### config.mk
export PLATFORM = asap7
export DESIGN_NAME = lut_layer_scheduler
export DESIGN_NICKNAME = d
export VERILOG_FILES = /design/src/rtl/lut_sched_pkg.sv /design/src/rtl/lut_lane.sv /design/src/rtl/lut_layer_scheduler.sv
export SDC_FILE = /design/constraint.sdc
export NUM_CORES = 2
export LEC_CHECK = 0
export ABC_AREA = 1
export BUFFER_PORTS_ARGS = -buffer_cell BUFx2_ASAP7_75t_R
export CAP_MARGIN = 30
export CORE_ASPECT_RATIO = 0.8
export CORE_MARGIN = 1
export CORE_UTILIZATION = 39
export CORNER = BC
export CTS_CLUSTER_DIAMETER = 5
export DETAILED_ROUTE_END_ITERATION = 7
export SYNTH_ARGS = -nofsm -noshare
export SYNTH_HDL_FRONTEND = slang
export SYNTH_HIERARCHICAL = 1
export SYNTH_MINIMUM_KEEP_SIZE = 0
export SYNTH_SLANG_ARGS = --single-unit
### constraint.sdc
# times in ps, capacitances in fF
create_clock -name clk -period 513 [get_ports clk]
set_input_delay 102.6 -clock clk [delete_from_list [all_inputs] [get_ports clk]]
set_output_delay 102.6 -clock clk [all_outputs]
set_load 2 [all_outputs]
### src/rtl/lut_sched_pkg.sv
// rtl/lut_sched_pkg.sv - shared state encoding and size helpers for the LUT layer scheduler
package lut_sched_pkg;

    typedef enum logic [1:0] {
        IDLE = 2'd0,
        EVAL = 2'd1,
        HOLD = 2'd2
    } state_t;

    // Truth-table width for a LUT with the given number of address bits.
    function automatic int tt_width(input int fanin);
        return 1 << fanin;
    endfunction

    // Number of evaluation cycles needed to cover the whole layer.
    function automatic int beat_count(input int neurons, input int lanes);
        return neurons / lanes;
    endfunction

    // Beat counter width; never narrower than one bit.
    function automatic int beat_cnt_width(input int beats);
        return (beats > 1) ? $clog2(beats) : 1;
    endfunction

endpackage

### src/rtl/lut_lane.sv
// rtl/lut_lane.sv - one evaluation lane: selects a single truth-table bit by address
//
// Ports:
//   tt     truth table, bit a is the output for address a
//   addr   LUT address
//   result selected table bit
module lut_lane
    import lut_sched_pkg::*;
#(
    parameter int FANIN = 6
) (
    input  logic [tt_width(FANIN)-1:0] tt,
    input  logic [FANIN-1:0]           addr,
    output logic                       result
);

    assign result = tt[addr];

endmodule

### src/rtl/lut_layer_scheduler.sv
// rtl/lut_layer_scheduler.sv - time-multiplexed evaluator for a layer of programmable LUT neurons
//
// Ports:
//   clk, rst_n                        clock, asynchronous active-low reset
//   cfg_valid/cfg_ready/cfg_idx/cfg_table  truth-table write channel
//   cfg_err                           one-cycle pulse after an out-of-range table write
//   in_valid/in_ready/in_addr         inference request, per-neuron LUT addresses
//   out_valid/out_ready/out_data      layer result, one bit per neuron
//   busy                              high while evaluating or holding a result
module lut_layer_scheduler
    import lut_sched_pkg::*;
#(
    parameter int NEURONS = 16,
    parameter int FANIN   = 6,
    parameter int LANES   = 4
) (
    input  logic                         clk,
    input  logic                         rst_n,
    input  logic                         cfg_valid,
    output logic                         cfg_ready,
    input  logic [$clog2(NEURONS)-1:0]   cfg_idx,
    input  logic [tt_width(FANIN)-1:0]   cfg_table,
    output logic                         cfg_err,
    input  logic                         in_valid,
    output logic                         in_ready,
    input  logic [NEURONS*FANIN-1:0]     in_addr,
    output logic                         out_valid,
    input  logic                         out_ready,
    output logic [NEURONS-1:0]           out_data,
    output logic                         busy
);

    localparam int TT_W  = tt_width(FANIN);
    localparam int BEATS = beat_count(NEURONS, LANES);
    localparam int CW    = beat_cnt_width(BEATS);

    state_t                     state;
    logic [CW-1:0]              beat;
    logic [NEURONS*FANIN-1:0]   addr_q;
    logic [NEURONS-1:0]         res;
    logic [TT_W-1:0]            tables [NEURONS];

    logic [TT_W-1:0]            lane_tt   [LANES];
    logic [FANIN-1:0]           lane_addr [LANES];
    logic [LANES-1:0]           lane_bit;

    logic                       in_range;
    logic                       cfg_fire;
    logic                       in_fire;

    // Configuration wins over inference whenever both are offered in IDLE.
    assign cfg_ready = (state == IDLE);
    assign in_ready  = (state == IDLE) && !cfg_valid;
    assign cfg_fire  = cfg_valid && cfg_ready;
    assign in_fire   = in_valid && in_ready;
    assign in_range  = int'(cfg_idx) < NEURONS;
    assign out_data  = res;

    // Table store: writes only happen in IDLE, so tables are frozen for a
    // request from acceptance until its result is taken.
    always_ff @(posedge clk or negedge rst_n) begin
        if (!rst_n) begin
            for (int n = 0; n < NEURONS; n++) begin
                tables[n] <= '0;
            end
        end else if (cfg_fire && in_range) begin
            for (int n = 0; n < NEURONS; n++) begin
                if (int'(cfg_idx) == n) begin
                    tables[n] <= cfg_table;
                end
            end
        end
    end

    // Lane l works on neuron beat*LANES + l in the current beat.
    always_comb begin
        for (int l = 0; l < LANES; l++) begin
            lane_tt[l]   = '0;
            lane_addr[l] = '0;
            for (int b = 0; b < BEATS; b++) begin
                if (int'(beat) == b) begin
                    lane_tt[l]   = tables[b*LANES + l];
                    lane_addr[l] = addr_q[(b*LANES + l)*FANIN +: FANIN];
                end
            end
        end
    end

    for (genvar l = 0; l < LANES; l++) begin : g_lane
        lut_lane #(
            .FANIN (FANIN)
        ) u_lane (
            .tt     (lane_tt[l]),
            .addr   (lane_addr[l]),
            .result (lane_bit[l])
        );
    end

    always_ff @(posedge clk or negedge rst_n) begin
        if (!rst_n) begin
            state     <= IDLE;
            beat      <= '0;
            addr_q    <= '0;
            res       <= '0;
            out_valid <= 1'b0;
            busy      <= 1'b0;
            cfg_err   <= 1'b0;
        end else begin
            cfg_err <= cfg_fire && !in_range;
            case (state)
                IDLE: begin
                    if (in_fire) begin
                        addr_q <= in_addr;
                        beat   <= '0;
                        busy   <= 1'b1;
                        state  <= EVAL;
                    end
                end
                EVAL: begin
                    for (int b = 0; b < BEATS; b++) begin
                        if (int'(beat) == b) begin
                            for (int l = 0; l < LANES; l++) begin
                                res[b*LANES + l] <= lane_bit[l];
                            end
                        end
                    end
                    if (int'(beat) == BEATS - 1) begin
                        out_valid <= 1'b1;
                        state     <= HOLD;
                    end else begin
                        beat <= beat + CW'(1);
                    end
                end
                HOLD: begin
                    if (out_ready) begin
                        out_valid <= 1'b0;
                        busy      <= 1'b0;
                        state     <= IDLE;
                    end
                end
                default: begin
                    out_valid <= 1'b0;
                    busy      <= 1'b0;
                    state     <= IDLE;
                end
            endcase
        end
    end

endmodule

==> results_dict.tcl <==
set metrics [dict create \
    synth_area_leaders "DFFASRHQNx1 (38%), NAND3x1 (14%), OAI21x1 (12%), NAND2x1 (7.7%), AOI22x1 (6.5%)" \
    ir_worst_vdd_mv 6.608 \
    syn2layout_area_growth_pct 11.83 \
    setup_slack_ps 50.96 \
    cts_setup_buffers 0 \
    crit_slowest_cell "DFFASRHQNx1" \
    setup_viol 0 \
    hold_class "primary input to flip-flop" \
    drive_above_1_share_pct 16.87 \
    period_minus_slack_ps 462.0 \
    outcome "finished clean" \
    share_comb_of_total_power_pct 48.9 \
    wl_per_cell_um 3.315 \
    p_seq_share_pct 25.0 \
    path_class "flip-flop to flip-flop" \
    post-route-util_pct 43.97 \
    fill_cells 13800 \
    intPower_mw 14.54 \
    via_per_inst 8.185 \
    cap_viol_max_count 0 \
    synthTopCellsByCount "INVx1 (1,162), DFFASRHQNx1 (1,142), OAI21x1 (1,129)" \
    m2Wirelength_um 12000 \
    worstPathRequired_ps 604 \
    initial_utilization_pct 39.32 \
    die_w_um 62.50 \
    final_hold_viol_count 0 \
    p_leak_nw 661.9 \
    clock_sinks 1142 \
    crit_arrival_ps 553 \
    grt_setup_unrepaired "false" \
    syn-mean-instance-area_um2 0.1468 \
    clock.fmax_mhz 2164 \
    fin_setup_tns_ps 0 \
    holdWs_ps 19.41 \
    die_h_um 50.40 \
    post_cts_resized 0 \
    grt_pass1_wl_um 45600 \
    cp_cell_sequence "INVx1 > NAND2x1 > BUFx3 > OA22x2 > NAND2x2 > BUFx6f > AND2x2 > OAI21x1 > AOI21x1 > OAI21x1 > AOI21x1 > OAI21x1 > NAND2x1 > INVx1 > NOR2x1 > AO21x1" \
    wl_m3_um 15010 \
    synth_largest_area_cell "DFFASRHQNx1" \
    vias 78430 \
    syn_inst 7778 \
    synthArstFlopShare_pct 100.0 \
    fin_nets 9095 \
    yosysTopAreaCellShare_pct 37.91 \
    critical_path.n_buffers_inverters 4 \
    globalplace.congestion 0.5853 \
    drtIter0Drc 1444 \
    grt_use_total_pct 11.87 \
    endpoint_kind "flip-flop" \
    clockRootBuffer "BUFx16f" \
    yosysMostFrequentCell "INVx1" \
    port_buffers 188 \
    power.density_nw_per_um2 19780 \
    path_max_fanout 53 \
    crit_path_start_kind "flip-flop" \
    crit_family "simple AND/OR/NAND/NOR gates" \
    num_rows 178 \
    finalMaxSlewViolations 0 \
    switchingPower_mw 10.72 \
    ys_ff_latch 1142 \
    h-tree-depth 4 \
    clk_pin_slew_ps 10 \
    firstDrtPassIters 6 \
    place_worst_setup_slack_ps 84.44 \
    worstMarginPinSlew_ps 305.0 \
    final_area_um2 1277 \
    clockPowerShare_pct 26.0 \
    ant_nets 0 \
    core_area_um2 2904 \
    die_area_um2 3150 \
    grt.overflow.total 0 \
    clk_latency_ps 101 \
    antennaDiodeCount 0 \
    cts_hold_buf 82 \
    numCtsBuffers 164 \
    critPathMaxStageDelay_ps 68 \
    dp.final_hpwl_um 20680 \
    cts_tree "done" \
    m4WireLength_um 3957 \
    drc 0 \
    ys_seq_area_share_pct 37.91 \
    synth_flop_cell "DFFASRHQNx1" \
    cts_buffer_depth 4 \
    finClkSkew_ps 10.45 \
    p_sw_share_pct 42.44 \
    ios 190 \
    grt_max_degree 78 \
    path_common_cell "OAI21x1" \
    grt_pass1_vias 68370 \
    postPlaceCellArea_um2 1183 \
    finalCritPeriodShare_pct 90.07 \
    routed_wl_um 31760 \
    ys_types 29 \
    relSlewSlack_pct 4.681 \
    ys.warnings.count 36 \
    syn_area_um2 1142 \
]
metrics by stage:
stage	std cells	power, mW
2_1_floorplan	8919	16.91
3_3_place_gp	9211	18.54
3_5_place_dp	9214	18.62
4_1_cts	9581	25.20
5_1_grt	9581	25.97
6_report	9581	25.26
routing by layer:
layer  part of all wire (%)  global-route usage (%)  vias to the layer above
M1                        -                       -                    26200
M2                       38                   29.84                    46320
M3                       47                   22.93                     5385
M4                       12                   3.715                      521
M5                      2.5                   1.872                        0
M6                        0                       0                        0
M7                        0                       0                        -
layout make-up:
type | instances | area, µm² | area share [%]
Multi-Input combinational cell | 4688 | 580.2 | 45.44
Sequential cell | 1142 | 432.9 | 33.90
Clock buffer | 223 | 80.55 | 6.308
Timing Repair Buffer | 611 | 57.61 | 4.511
Inverter | 1176 | 52.28 | 4.094
Tie cell | 1143 | 49.99 | 3.915
Tap cell | 536 | 15.63 | 1.224
Clock inverter | 62 | 7.829 | 0.6131
tightest hold or removal path: stages:
cell,delay [ps]
BUFx2,11
NOR2x1,7
AOI21x1,6
kinds of logic (layout without fill, tap and decap cells):
kind of cell,after synthesis,after routing,share of synthesized area [%]
buffers and inverters,1946,2072,11.30
other,2,1143,0.007661
DFF,1142,1142,37.91
and+or+nand+nor,2736,2736,29.52
AOI/OAI and AO/OA,1952,1952,21.26
state kept, by name (all words and copies together), names as in the netlist:
name       cells
out_valid      1
busy           1
state          2
addr_q        96
beat           2
out_data      16
tables      1024
path summary, 6_finish.rpt:
path                       startpoint          end  slack (ps)  depth (start not counted)
max reg2reg                   beat[0]  out_data[4]          51                         16
min                        in_addr[6]    addr_q[6]          19                          3
max                           beat[0]  out_data[4]          51                         16
min in group asynchronous       rst_n  tables[425]          31                          2
max in group asynchronous       rst_n  tables[351]         268                          4
min reg2reg                addr_q[72]   addr_q[72]          40                          1
layout by cell type (no fill, tap or decap), types with 20 or more instances in the layout:
master       netlist  final
INVx3              0     21
BUFx6f            91    113
BUFx2            381    282
OA22x2            48     48
OAI21x1         1129   1129
AOI21x1          200    200
NAND2x1         1011   1007
BUFx24             0    151
NAND3x1         1024   1024
BUFx12             0     22
BUFx8              0     23
NOR2x1           176    175
NAND2x2          382    386
INVx1           1162   1162
TIEHIx1            1   1142
OA21x2            40     40
BUFx3            218    223
AO21x1            22     22
BUFx16f            0     20
OR2x2             60     60
AOI22x1          512    512
AND2x2            70     69
DFFASRHQNx1     1142   1142
power by group through the flow:
stage               Clock (mW)  Combinational, mW  Sequential [mW]
floorplan                    0               10.6             6.31
global placement             0               12.2             6.38
detailed placement           0               12.2             6.39
CTS                       6.59               12.3             6.33
global route              6.74               12.8             6.39
finish                    6.58               12.4             6.32
Power figures use the tool's default switching activity.
